==> src/rtl/cpu_pkg.sv <==
// Constants shared by the control unit, datapath and instruction-fetch stage.
// Holds bus widths, opcode values and the prog_mem_fetch state encoding.
package cpu_pkg;

  localparam int CPU_AW    = 4;
  localparam int CPU_DW    = 8;
  localparam int CPU_DEPTH = 1 << CPU_AW;

  localparam logic [3:0]        OP_NOP    = 4'h0;
  localparam logic [3:0]        OP_MISC   = 4'hF;
  localparam logic [CPU_DW-1:0] HALT_WORD = 8'hF2;

  localparam logic [1:0] ST_CLEAR = 2'd0;
  localparam logic [1:0] ST_IDLE  = 2'd1;
  localparam logic [1:0] ST_LOAD  = 2'd2;

endpackage

==> src/rtl/prog_mem_array.sv <==
// Program store: synchronous write, registered read, one port of each kind.
// The read register only updates when a read is requested, so it holds otherwise.
module prog_mem_array #(
  parameter int DEPTH = 16,
  parameter int AW    = 4,
  parameter int DW    = 8
) (
  input  logic          clk_ctrl,
  input  logic          i_we,
  input  logic [AW-1:0] i_waddr,
  input  logic [DW-1:0] i_wdata,
  input  logic          i_re,
  input  logic [AW-1:0] i_raddr,
  output logic [DW-1:0] o_rdata
);

  logic [DW-1:0] r_mem [DEPTH];
  logic [DW-1:0] r_rdata;

  always_ff @(posedge clk_ctrl) begin
    if (i_we) begin
      r_mem[i_waddr] <= i_wdata;
    end
    if (i_re) begin
      r_rdata <= r_mem[i_raddr];
    end
  end

  assign o_rdata = r_rdata;

endmodule

==> src/rtl/prog_mem_fetch.sv <==
// Program memory + fetch stage: clears to NOP after reset, byte-serial loader, 1-cycle fetch.
// Define PROG_MEM_FETCH_CHECKSUM_EN to add the load_csum output.
module prog_mem_fetch
  import cpu_pkg::*;
#(
  parameter int             DEPTH    = CPU_DEPTH,
  parameter int             AW       = CPU_AW,
  parameter int             DW       = CPU_DW,
  parameter logic [DW-1:0]  CLR_WORD = 8'h00
) (
  input  logic          clk_ctrl,
  input  logic          rst_ctrl,
  input  logic [AW-1:0] pc_in,
  input  logic          fetch_req,
  output logic [DW-1:0] instr_out,
  output logic          instr_valid,
  input  logic          load_en,
  input  logic          load_valid,
  input  logic [DW-1:0] load_data,
  output logic          load_ready,
  output logic          load_done,
  output logic [AW:0]   load_count,
  output logic          busy,
  output logic          fetch_err
`ifdef PROG_MEM_FETCH_CHECKSUM_EN
  ,
  output logic [DW-1:0] load_csum
`endif
);

  logic [1:0]    r_state;
  logic [AW-1:0] r_clr_addr;
  logic [AW:0]   r_wr_cnt;
  logic          r_have_data;
  logic          r_instr_valid;
  logic          r_load_done;
  logic [AW:0]   r_load_count;
  logic          r_fetch_err;

  logic          w_clearing;
  logic          w_load_ready;
  logic          w_load_wr;
  logic          w_fetch_ok;
  logic          w_we;
  logic [AW-1:0] w_waddr;
  logic [DW-1:0] w_wdata;
  logic [DW-1:0] w_rdata;

  assign w_clearing   = (r_state == ST_CLEAR);
  // A byte offered in the cycle load_en drops is not accepted.
  assign w_load_ready = (r_state == ST_LOAD) && load_en && (r_wr_cnt < (AW+1)'(DEPTH));
  assign w_load_wr    = w_load_ready && load_valid;
  assign w_fetch_ok   = (r_state == ST_IDLE) && fetch_req && !load_en;

  assign w_we    = w_clearing || w_load_wr;
  assign w_waddr = w_clearing ? r_clr_addr : r_wr_cnt[AW-1:0];
  assign w_wdata = w_clearing ? CLR_WORD : load_data;

  prog_mem_array #(
    .DEPTH (DEPTH),
    .AW    (AW),
    .DW    (DW)
  ) u_array (
    .clk_ctrl (clk_ctrl),
    .i_we     (w_we),
    .i_waddr  (w_waddr),
    .i_wdata  (w_wdata),
    .i_re     (w_fetch_ok),
    .i_raddr  (pc_in),
    .o_rdata  (w_rdata)
  );

  always_ff @(posedge clk_ctrl or posedge rst_ctrl) begin
    if (rst_ctrl) begin
      r_state       <= ST_CLEAR;
      r_clr_addr    <= '0;
      r_wr_cnt      <= '0;
      r_have_data   <= 1'b0;
      r_instr_valid <= 1'b0;
      r_load_done   <= 1'b0;
      r_load_count  <= '0;
      r_fetch_err   <= 1'b0;
    end else begin
      r_instr_valid <= w_fetch_ok;
      r_fetch_err   <= fetch_req && !w_fetch_ok;
      r_load_done   <= 1'b0;
      if (w_fetch_ok) begin
        r_have_data <= 1'b1;
      end
      case (r_state)
        ST_CLEAR: begin
          r_clr_addr <= r_clr_addr + 1'b1;
          if (r_clr_addr == AW'(DEPTH - 1)) begin
            r_state <= ST_IDLE;
          end
        end
        ST_IDLE: begin
          if (load_en) begin
            r_state  <= ST_LOAD;
            r_wr_cnt <= '0;
          end
        end
        ST_LOAD: begin
          if (!load_en) begin
            r_state      <= ST_IDLE;
            r_load_done  <= 1'b1;
            r_load_count <= r_wr_cnt;
          end else if (w_load_wr) begin
            r_wr_cnt <= r_wr_cnt + 1'b1;
          end
        end
        default: r_state <= ST_CLEAR;
      endcase
    end
  end

`ifdef PROG_MEM_FETCH_CHECKSUM_EN
  logic [DW-1:0] r_csum;

  always_ff @(posedge clk_ctrl or posedge rst_ctrl) begin
    if (rst_ctrl) begin
      r_csum <= '0;
    end else if (r_state == ST_IDLE && load_en) begin
      r_csum <= '0;
    end else if (w_load_wr) begin
      r_csum <= r_csum + load_data;
    end
  end

  assign load_csum = r_csum;
`endif

  // The read register is not reset, so show the NOP fill until a real fetch lands.
  assign instr_out   = r_have_data ? w_rdata : CLR_WORD;
  assign instr_valid = r_instr_valid;
  assign load_ready  = w_load_ready;
  assign load_done   = r_load_done;
  assign load_count  = r_load_count;
  assign busy        = (r_state != ST_IDLE);
  assign fetch_err   = r_fetch_err;

endmodule

==> config.mk <==
export PLATFORM = ihp-sg13g2
export DESIGN_NAME = prog_mem_fetch
export DESIGN_NICKNAME = d
export VERILOG_FILES = /design/src/rtl/cpu_pkg.sv /design/src/rtl/prog_mem_array.sv /design/src/rtl/prog_mem_fetch.sv
export SDC_FILE = /design/constraint.sdc
export NUM_CORES = 1
export LEC_CHECK = 0
export ABC_CLOCK_PERIOD_IN_PS = 1400
export BUFFER_PORTS_ARGS = -buffer_cell sg13g2_buf_2
export CORE_AREA = 18 18 183 186
export CTS_CLUSTER_SIZE = 5
export DETAILED_ROUTE_END_ITERATION = 8
export DIE_AREA = 0 0 201 204
export GPL_TIMING_DRIVEN = 0
export HOLD_SLACK_MARGIN = 0.02
export PLACE_DENSITY = 0.73
export RECOVER_POWER = 100
export SYNTH_ARGS = -nofsm -noshare
export SYNTH_HDL_FRONTEND = slang
export SYNTH_SLANG_ARGS = --single-unit
==> constraint.sdc <==
create_clock -name clk_ctrl -period 1.4 [get_ports clk_ctrl]
set_input_delay 0.14 -clock clk_ctrl [delete_from_list [all_inputs] [get_ports clk_ctrl]]
set_output_delay 0.14 -clock clk_ctrl [all_outputs]
set_load 0.03 [all_outputs]
==> results of run 1 <==
what timing repair did:
action | in CTS | in global routing
endpoints found under the hold margin | 3 | 0
pin swaps | 6 | 7
gates cloned | 0 | 0
endpoints found under the setup margin | 133 | 133
resized for setup | 44 | 34
setup buffers | 7 | 4
hold buffers | 4 | 0
tightest hold or removal path, delay by kind of cell:
family        cells  cell delay [ns]
buf+inv           1             0.06
simple gates      1             0.13
mux               1             0.13
area by class of cell:
cell class | instances | area (um2) | share of cell area (%)
Multi-Input combinational cell | 313 | 5180 | 30.7
Sequential cell | 156 | 7640 | 45.3
Timing Repair Buffer | 71 | 775 | 4.60
Clock inverter | 4 | 21.8 | 0.129
Buffer | 49 | 688 | 4.08
Tie cell | 136 | 987 | 5.86
Clock buffer | 49 | 1500 | 8.92
Inverter | 10 | 56.2 | 0.334
layout by cell type, fill, tap and decap left out, drive strengths merged:
cell / Yosys / routed
nand3: 13 / 13
tiehi: 1 / 136
or3: 2 / 2
and2: 20 / 20
a22oi: 6 / 6
inv: 10 / 14
nor3: 5 / 5
a21o: 2 / 2
nor4: 1 / 1
or2: 2 / 2
dlygate4sd3: 0 / 4
a21oi: 9 / 9
xnor2: 4 / 4
buf: 58 / 165
nand2: 29 / 29
mux4: 32 / 32
nand2b: 5 / 5
dfrbpq: 156 / 156
nand4: 9 / 9
nor2b: 5 / 5
and3: 2 / 2
mux2: 144 / 144
xor2: 1 / 1
nor2: 8 / 8
o21ai: 7 / 7
nand3b: 7 / 7
state kept, by name (all words and copies together) (netlist names):
register         count
r_clr_addr           4
r_state              2
load_done            1
r_wr_cnt             5
u_array.r_mem      128
load_count           5
r_have_data          1
instr_valid          1
fetch_err            1
u_array.o_rdata      8
power breakdown:
| group | internal (mW) | switching [mW] |
|---|---|---|
| logic | 2.46 | 1.89 |
| registers | 8.38 | 0.559 |
| clock network | 3.39 | 1.50 |
worst max path at each step:
stage                     depth (start not counted)  slack (ns)                             end                   start
after floorplan                                   8        0.24  u_array.r_mem[15][0]$_DFFE_PP_  r_state[0]$_DFFE_PP0P_
after global placement                            6       -0.04    u_array.o_rdata[6]$_DFFE_PP_                pc_in[0]
after detailed placement                         11       -0.54   u_array.r_mem[3][4]$_DFFE_PP_  r_state[0]$_DFFE_PP0P_
after CTS                                        10       0.002  u_array.r_mem[15][7]$_DFFE_PP_  r_state[0]$_DFFE_PP0P_
after global routing                             10       -0.03  u_array.r_mem[10][2]$_DFFE_PP_  r_state[1]$_DFFE_PP0P_
final                                            10        0.06   u_array.r_mem[7][6]$_DFFE_PP_  r_state[0]$_DFFE_PP0P_
cells by family (layout without fill, tap and decap cells):
family	count (synthesis)	in the layout	synth area share, %
xor gates and xnor gates	5	5	0.542
other	1	136	0.0542
AOI/OAI and AO/OA	24	24	1.77
muxes	176	176	28.6
and+or+nand+nor	108	108	7.30
buffers and inverters	68	183	4.63
DFF	156	156	57.1
stage by stage:
stage | worst slack, ns | util [%]
after detailed placement | -0.541 | 54.2
after global placement | -0.0354 | 53.4
final | 0.0583 | 61.6
after CTS | 0.00169 | 60.7
after floorplan | 0.241 | -
after global routing | -0.0307 | 61.6
routing by layer:
metal	routed length (um)	GRT usage [%]
Metal3	11300	13.8
Metal2	13000	20.1
Metal4	846	0.116
Metal5	0	0
==> results.cfg, run 1 <==
[setup_path]
rrSetupSlack_ns = 0.06
path_common_cell = buf_8
crit_fanout = 8
max_stage_delay_ns = 0.18
crit_type = register to register
r2r-end = u_array.r_mem[7][6]$_DFFE_PP_
rr_worst_depth = 10
end_kind = register
crit_slowest_cell = dfrbpq_2
cp.arrival_ns = 1.59
start_kind = register
rr_startpoint = r_state[0]$_DFFE_PP0P_
path_buf_inv = 6
crit_family = buffers and inverters
path_cells = buf_4, buf_8, or2_1, buf_8, buf_8, buf_16, a21o_2, nand2_1, buf_8, mux2_1
cp.required_ns = 1.65

[timing]
fmax_mhz = 745
fin_tns_setup_ns = 0
fin_crit_sh_pct = 95.8
finalHoldWorstSlack_ns = 0.122
relSlewSlack_pct = 82.1
slew_viol_final = 0
hold_violations = 0
report.final.setup_viol = 0
layout_min_cycle_time_ns = 1.34
worst_pin_slew_ns = 0.449
clock-skew-final_ns = 0.00404
drv_fanout = 1

[route]
first_pass_iters = 4
post_drt_via_cell_ratio = 6.07
wl_per_cell_um = 31.8
drcViolationCount = 0
drt-total-wl_mm = 25.1
vias = 4783
drt_iter0_markers = 186
ant_nets = 0

[layout]
finalNonFillerCells = 788
antenna_cells = 0
drive_above_1_share_pct = 19.7
nFillCells = 1252
area_growth_pct = 25.9
design_area_um2 = 16900
num-nets-final = 803

[min_path]
hold_end = u_array.r_mem[9][2]$_DFFE_PP_
hold_path.startpoint = load_data[2]
holdPathStages = 3
hold_path.class = input pin to register

[run_status]
outcome = complete, but fails checks
violations = max-fanout violations

[synth]
netlist_area_um2 = 13400
ys_warn_count = 1
synthTopCellsByArea = dfrbpq_1 57%, mux2_1 20%, mux4_1 9.1%
yosysTopAreaCell = dfrbpq_1
synthFlopType = dfrbpq_1
yosysSeqAreaShare_pct = 57.1
synth.distinct_cells = 30
syn_inst = 538
synth_top_area_share_pct = 57.1
yosys-top-cells-count = 156 x dfrbpq_1, 144 x mux2_1, 32 x mux4_1
syn_avg_cell_area_um2 = 24.9
ys_ff_latch = 156
yosysMostFrequentCell = dfrbpq_1

[clock_network]
cts-htree-levels = 5
cts_buffers = 49
root_buffer = buf_8
clock_path_buffers = 3
clkTransAtPathRegs_ns = 0.02
clock_sinks = 156
cts_tree = built
clock_latency_ns = 0.37

[floorplanning]
rows = 44
fp.dieArea_um2 = 41000
die_y_um = 204
core_area_um2 = 27400
start_util_pct = 48.9
taps = 0
fp.dieW_um = 201
io_pins = 35

[placement]
placed_cell_area_um2 = 14800
hpwl_mm = 17.8
place.gp.congestion = 0.449
placed_cells = 729
port_buffers = 29

[pwr]
p_per_area_nw_per_um2 = 1080
power_mw = 18.2
peakVddDrop_v = 0.0153
p_leak_nw = 802

[grt]
grt_max_degree = 17
antenna_found_initial = 0
grt_pass1_vias = 5161
overflow = 0
grt_usage_pct = 8.36
grt_pass1_wl_mm = 38.0

[job]
drv_cap = 0
(Power assumes the default switching activity.)
==> run 2, diff against run 1 <==
--- a/config.mk
+++ b/config.mk
@@ -7,14 +7,15 @@
 export LEC_CHECK = 0
 export ABC_CLOCK_PERIOD_IN_PS = 1400
 export BUFFER_PORTS_ARGS = -buffer_cell sg13g2_buf_2
-export CORE_AREA = 18 18 183 186
+export CORE_AREA = 18 18 184 187
 export CTS_CLUSTER_SIZE = 5
 export DETAILED_ROUTE_END_ITERATION = 8
-export DIE_AREA = 0 0 201 204
+export DIE_AREA = 0 0 202 205
 export GPL_TIMING_DRIVEN = 0
 export HOLD_SLACK_MARGIN = 0.02
 export PLACE_DENSITY = 0.73
 export RECOVER_POWER = 100
 export SYNTH_ARGS = -nofsm -noshare
 export SYNTH_HDL_FRONTEND = slang
+export SYNTH_HIERARCHICAL = 1
 export SYNTH_SLANG_ARGS = --single-unit
==> results.cfg, run 2 <==
[grt]
grt_pass1_wl_mm = 39.1
antenna_found_initial = 0
grt_usage_pct = 8.53
grt_pass1_vias = 5304
overflow = 0
grt_max_degree = 17

[placement]
port_buffers = 32
hpwl_mm = 18.3
pre_cts_ws_ns = -0.646
placed_cell_area_um2 = 15000
place.gp.congestion = 0.463
placed_cells = 747

[timing]
hold_violations = 0
worst_pin_slew_ns = 0.324
slew_viol_final = 0
drv_fanout = 1
fin_crit_sh_pct = 104
report.final.setup_viol = 53
clock-skew-final_ns = 0.00615
relSlewSlack_pct = 87.1
finalHoldWorstSlack_ns = 0.0675
fin_tns_setup_ns = -1.24
rsz0062_at_grt = true
fmax_mhz = 684
layout_setup_ws_ns = -0.0616
layout_min_cycle_time_ns = 1.46

[job]
drv_cap = 0

[run_status]
violations = max-fanout violations, negative setup slack
outcome = complete, but fails checks

[route]
ant_nets = 0
drcViolationCount = 0
drt_iter0_markers = 268
wl_per_cell_um = 31.3
post_drt_via_cell_ratio = 5.82
drt-total-wl_mm = 26.0
first_pass_iters = 5
vias = 4849

[pwr]
p_leak_nw = 791
p_per_area_nw_per_um2 = 1080
p_int_mw = 14.3
p_clk_share_pct = 26.3
p_sw_mw = 4.33
p_comb_share_pct = 27.2
peakVddDrop_v = 0.0347
seqPwrFrac_pct = 46.5
power_mw = 18.7
swShare_pct = 23.2

[layout]
drive_above_1_share_pct = 21.8
mostFrequentLayoutCell = mux2_1
finalNonFillerCells = 833
antenna_cells = 0
num-nets-final = 848
layout_common_cells = 162 x mux2_1, 154 x dfrbpq_1, 136 x tiehi
largest_register_ffs = 128
regMostFlops = u_array/r_mem
area_growth_pct = 27.1
design_area_um2 = 17300
fin_util_pct = 62.6

[floorplanning]
start_util_pct = 49.3
taps = 0
core_area_um2 = 27500
fp.dieArea_um2 = 41400
io_pins = 35
die_y_um = 205
fp.dieW_um = 202
rows = 44

[synth]
synthTopCellsByArea = dfrbpq_1 56%, mux2_1 22%, mux4_1 5.1%
synth_xor_area_share_pct = 0.428
ys_warn_count = 4
muxShareOfSynthArea_pct = 26.8
synth-simple-area-share_pct = 7.95
synthFlopType = dfrbpq_1
yosys-top-cells-count = 163 x mux2_1, 156 x dfrbpq_1, 45 x nor2_1
syn_avg_cell_area_um2 = 24.5
synth_comb_area_leader = multiplexers
yosysTopAreaCell = dfrbpq_1
synth_top_area_share_pct = 56.3
netlist_area_um2 = 13600
synth_compound_area_share_pct = 3.09
synth.distinct_cells = 35
yosysMostFrequentCell = mux2_1
ys_ff_latch = 156
yosysSeqAreaShare_pct = 56.3
syn_inst = 555

[min_path]
hold_path.class = input pin to register

[setup_path]
crit_type = register to register
cp.arrival_ns = 1.71
start_kind = register
crit_fanout = 8
end_kind = register
rrSetupSlack_ns = -0.06
cp.required_ns = 1.65

[clock_network]
cts_tree = built
clock_latency_ns = 0.37
cts-htree-levels = 5
clkTransAtPathRegs_ns = 0.02
cts_buffers = 49
root_buffer = buf_8
clock_sinks = 156
clock_path_buffers = 3
==> run 2: changes by cell type after synthesis, moves of 10 or more <==
cell     before  now
nand3_1      13    3
nor2_1        7   45
mux4_1       32   18
nand2_1      28    7
mux2_1      144  163
==> run 2: layer usage <==
metal	global-route usage, %	wire length, um	vias up
Metal1	-	-	2530
Metal2	21.7	13700	2214
Metal3	13.4	11400	105
Metal4	0.130	969	0
Metal5	0	0	-
==> run 2: worst paths after layout <==
check                                        startpoint                             to  cells after the start
setup / recovery                 r_state[1]$_DFFE_PP0P_  u_array/r_mem[9][0]$_DFFE_PP_                     11
max in group asynchronous                      rst_ctrl      r_clr_addr[1]$_DFFE_PP0P_                      4
setup reg to reg                 r_state[1]$_DFFE_PP0P_  u_array/r_mem[9][0]$_DFFE_PP_                     11
min in group asynchronous                      rst_ctrl        r_wr_cnt[3]$_DFFE_PP0P_                      3
hold / removal                               load_valid        r_wr_cnt[4]$_DFFE_PP0P_                      4
hold reg to reg            u_array/o_rdata[6]$_DFFE_PP_   u_array/o_rdata[6]$_DFFE_PP_                      2
==> run 2: cell families (layout without fill, tap and decap cells) <==
logic type / count (synthesis) / count (layout)
xor gates and xnor gates: 4 / 4
other: 1 / 136
AOI/OAI and AO/OA: 41 / 41
DFF: 156 / 156
and+or+nand+nor: 112 / 112
muxes: 181 / 181
buffers and inverters: 60 / 203
==> run 2: repair_timing <==
action,4_1_cts,5_1_grt
pin swaps,8,14
hold buffers,2,0
hold endpoints to repair,6,0
setup endpoints to repair,135,133
setup buffers,20,16
resized for setup,65,25
==> run 2: power by group through the flow <==
stage / registers, mW / logic, mW / clock network (mW)
floorplan: 8.56 / 3.06 / 0
global placement: 8.65 / 3.85 / 0
detailed placement: 8.73 / 4.08 / 0
CTS: 8.68 / 4.77 / 4.92
global route: 8.78 / 5.41 / 5.14
finish: 8.68 / 5.07 / 4.90
==> run 2: layout make-up <==
type / count / area, um2
clock buffer: 49 / 1500
multi-input combinational: 338 / 5260
fill: 1260 / 10300
sequential: 156 / 7650
inverter: 10 / 54.4
timing repair buffer: 91 / 871
clock inverter: 4 / 21.8
tie: 136 / 987
buffer: 49 / 911
==> run 2: critical path: stages (launching register included) <==
cell	delay, ns
dfrbpq_2	0.19
nor2_2	0.05
buf_8	0.08
buf_16	0.07
buf_16	0.07
o21ai_1	0.17
buf_1	0.13
nand2_2	0.12
buf_2	0.12
nor2_2	0.08
buf_8	0.10
mux2_1	0.16
==> run 3, diff against run 2 <==
--- a/config.mk
+++ b/config.mk
@@ -7,15 +7,16 @@
 export LEC_CHECK = 0
 export ABC_CLOCK_PERIOD_IN_PS = 1400
 export BUFFER_PORTS_ARGS = -buffer_cell sg13g2_buf_2
-export CORE_AREA = 18 18 184 187
+export CELL_PAD_IN_SITES_DETAIL_PLACEMENT = 1
+export CELL_PAD_IN_SITES_GLOBAL_PLACEMENT = 2
+export CORE_AREA = 18 18 190 193
 export CTS_CLUSTER_SIZE = 5
 export DETAILED_ROUTE_END_ITERATION = 8
-export DIE_AREA = 0 0 202 205
+export DIE_AREA = 0 0 208 211
 export GPL_TIMING_DRIVEN = 0
 export HOLD_SLACK_MARGIN = 0.02
-export PLACE_DENSITY = 0.73
+export PLACE_DENSITY = 0.85
 export RECOVER_POWER = 100
 export SYNTH_ARGS = -nofsm -noshare
 export SYNTH_HDL_FRONTEND = slang
-export SYNTH_HIERARCHICAL = 1
 export SYNTH_SLANG_ARGS = --single-unit
==> results.cfg, run 3 (same netlist as run 1, synthesis figures left out) <==
[setup_path]
crit_fanout = 8
crit_slowest_cell = dfrbpq_2
path_buf_inv = 3
rr_worst_depth = 8
crit_path_start = r_state[1]$_DFFE_PP0P_
start_kind = register
max_stage_delay_ns = 0.20
end_kind = register
cp.arrival_ns = 1.57
cp.required_ns = 1.65
path_cells = buf_16, or2_1, buf_4, or3_1, a21oi_1, nand2_1, buf_8, mux2_1
crit_cells = 8
crit_type = register to register
crit_family = simple AND/OR/NAND/NOR gates
rr_startpoint = r_state[1]$_DFFE_PP0P_

[pwr]
swShare_pct = 22.1
p_clk_share_pct = 27.2
p_int_mw = 14.1
peakVddDrop_v = 0.0180
p_sw_mw = 4.00
p_leak_nw = 874
seqPwrFrac_pct = 49.5
p_comb_share_pct = 23.3
p_per_area_nw_per_um2 = 1080

[timing]
fin_crit_sh_pct = 94.3
hold_violations = 0
layout_min_cycle_time_ns = 1.32
slew_viol_final = 0
fmax_mhz = 757
worst_pin_slew_ns = 0.452
clock-skew-final_ns = 0.0114
report.final.setup_viol = 0
relSlewSlack_pct = 82.0
finalHoldWorstSlack_ns = 0.0484
layout_setup_ws_ns = 0.0795
drv_fanout = 1

[floorplanning]
rows = 46
fp.dieW_um = 208
taps = 0
io_pins = 35
core_area_um2 = 29800
die_y_um = 211
start_util_pct = 44.9
fp.dieArea_um2 = 43900

[route]
route.metal3.wl_mm = 12.6
first_pass_iters = 4
vias = 4672
drt-total-wl_mm = 27.1
ant_nets = 0
post_drt_via_cell_ratio = 5.92
wirelength_metal2_mm = 14.4
dr_wl_metal4_um = 145
wl_per_cell_um = 34.4
drt_iter0_markers = 168
drcViolationCount = 0

[layout]
largest_register_ffs = 128
regMostFlops = u_array.r_mem
antenna_cells = 0
num-nets-final = 804
mostFrequentLayoutCell = dfrbpq_1
nFillCells = 1730
design_area_um2 = 16800
layout_common_cells = 154 x dfrbpq_1, 144 x mux2_1, 136 x tiehi
drive_above_1_share_pct = 18.6
area_growth_pct = 25.1

[placement]
hpwl_mm = 19.4
port_buffers = 29
place.gp.congestion = 0.513
pre_cts_ws_ns = -0.565
placed_cell_area_um2 = 14800

[run_status]
violations = max-fanout violations
outcome = complete, but fails checks

[clock_network]
cts-htree-levels = 5
clock_path_buffers = 3
clock_latency_ns = 0.38
cts_tree = built
cts_buffers = 49
clkTransAtPathRegs_ns = 0.03
root_buffer = buf_8
clock_sinks = 156

[grt]
grt_pass1_vias = 5356
use_metal4_pct = 0.0397
grt_max_degree = 17
antenna_found_initial = 0
busiest_layer = Metal2
grt_usage_pct = 8.44
grt_pass1_wl_mm = 40.5
overflow = 0
use_metal2_pct = 19.8
metal3_usage_pct = 14.4

[job]
drv_cap = 0

[min_path]
hold_path.class = input pin to asynchronous set/reset pin
==> run 3: worst paths after layout <==
path | to | slack, ns
max in group asynchronous | load_done$_DFF_PP0_ | 0.84
hold / removal | r_have_data$_DFFE_PP0P_ | 0.05
setup reg to reg | u_array.r_mem[3][3]$_DFFE_PP_ | 0.08
hold reg to reg | load_count[4]$_DFFE_PP0P_ | 0.28
min in group clk_ctrl | u_array.r_mem[10][5]$_DFFE_PP_ | 0.10
setup / recovery | u_array.r_mem[3][3]$_DFFE_PP_ | 0.08
==> run 3: routing by layer <==
layer | share of wire [%] | vias to the layer above
Metal2 | 53 | 2204
Metal5 | 0 | -
Metal3 | 46 | 27
Metal4 | 0.53 | 0
Metal1 | - | 2441
==> run 3: power by group through the flow <==
stage / Clock [mW] / Sequential (mW) / Combinational [mW]
finish: 4.94 / 8.97 / 4.23
global route: 5.18 / 9.09 / 4.58
CTS: 4.97 / 8.97 / 4.17
detailed placement: 0 / 9.02 / 3.91
global placement: 0 / 8.93 / 3.72
floorplan: 0 / 8.85 / 2.90
==> run 3: cell type report <==
type	instances	area, um2	share of cell area, %
buffer	49	586	3.50
multi-input combinational	313	5170	30.9
inverter	10	63.5	0.379
clock inverter	4	21.8	0.130
tie	136	987	5.89
timing repair buffer	72	777	4.64
clock buffer	49	1500	8.98
sequential	156	7650	45.6
==> run 3: metrics by stage <==
step | total power [mW] | TNS (ns) | utilization (%) | cells
6_report | 18.1 | 0 | 56.2 | 789
5_1_grt | 18.8 | -0.00592 | 56.2 | 789
4_1_cts | 18.1 | 0 | 55.8 | 787
3_5_place_dp | 12.9 | -40.85 | 49.8 | 729
3_3_place_gp | 12.7 | -0.540 | 49.1 | 702
2_1_floorplan | 11.7 | 0 | - | 673
==> run 3: worst register-to-register path: cells and delay by family (launching register included) <==
kind | cells | stage delay, ns
AOI/OAI and AO/OA | 1 | 0.15
buffers and inverters | 3 | 0.31
DFF | 1 | 0.20
muxes | 1 | 0.15
and+or+nand+nor | 3 | 0.40
==> run 3: repair_timing <==
action	in CTS	in global routing
setup endpoints to repair	138	123
hold buffers	4	0
pin swaps	8	9
setup buffers	9	3
cloned	0	0
resized for setup	46	22
endpoints found under the hold margin	4	0
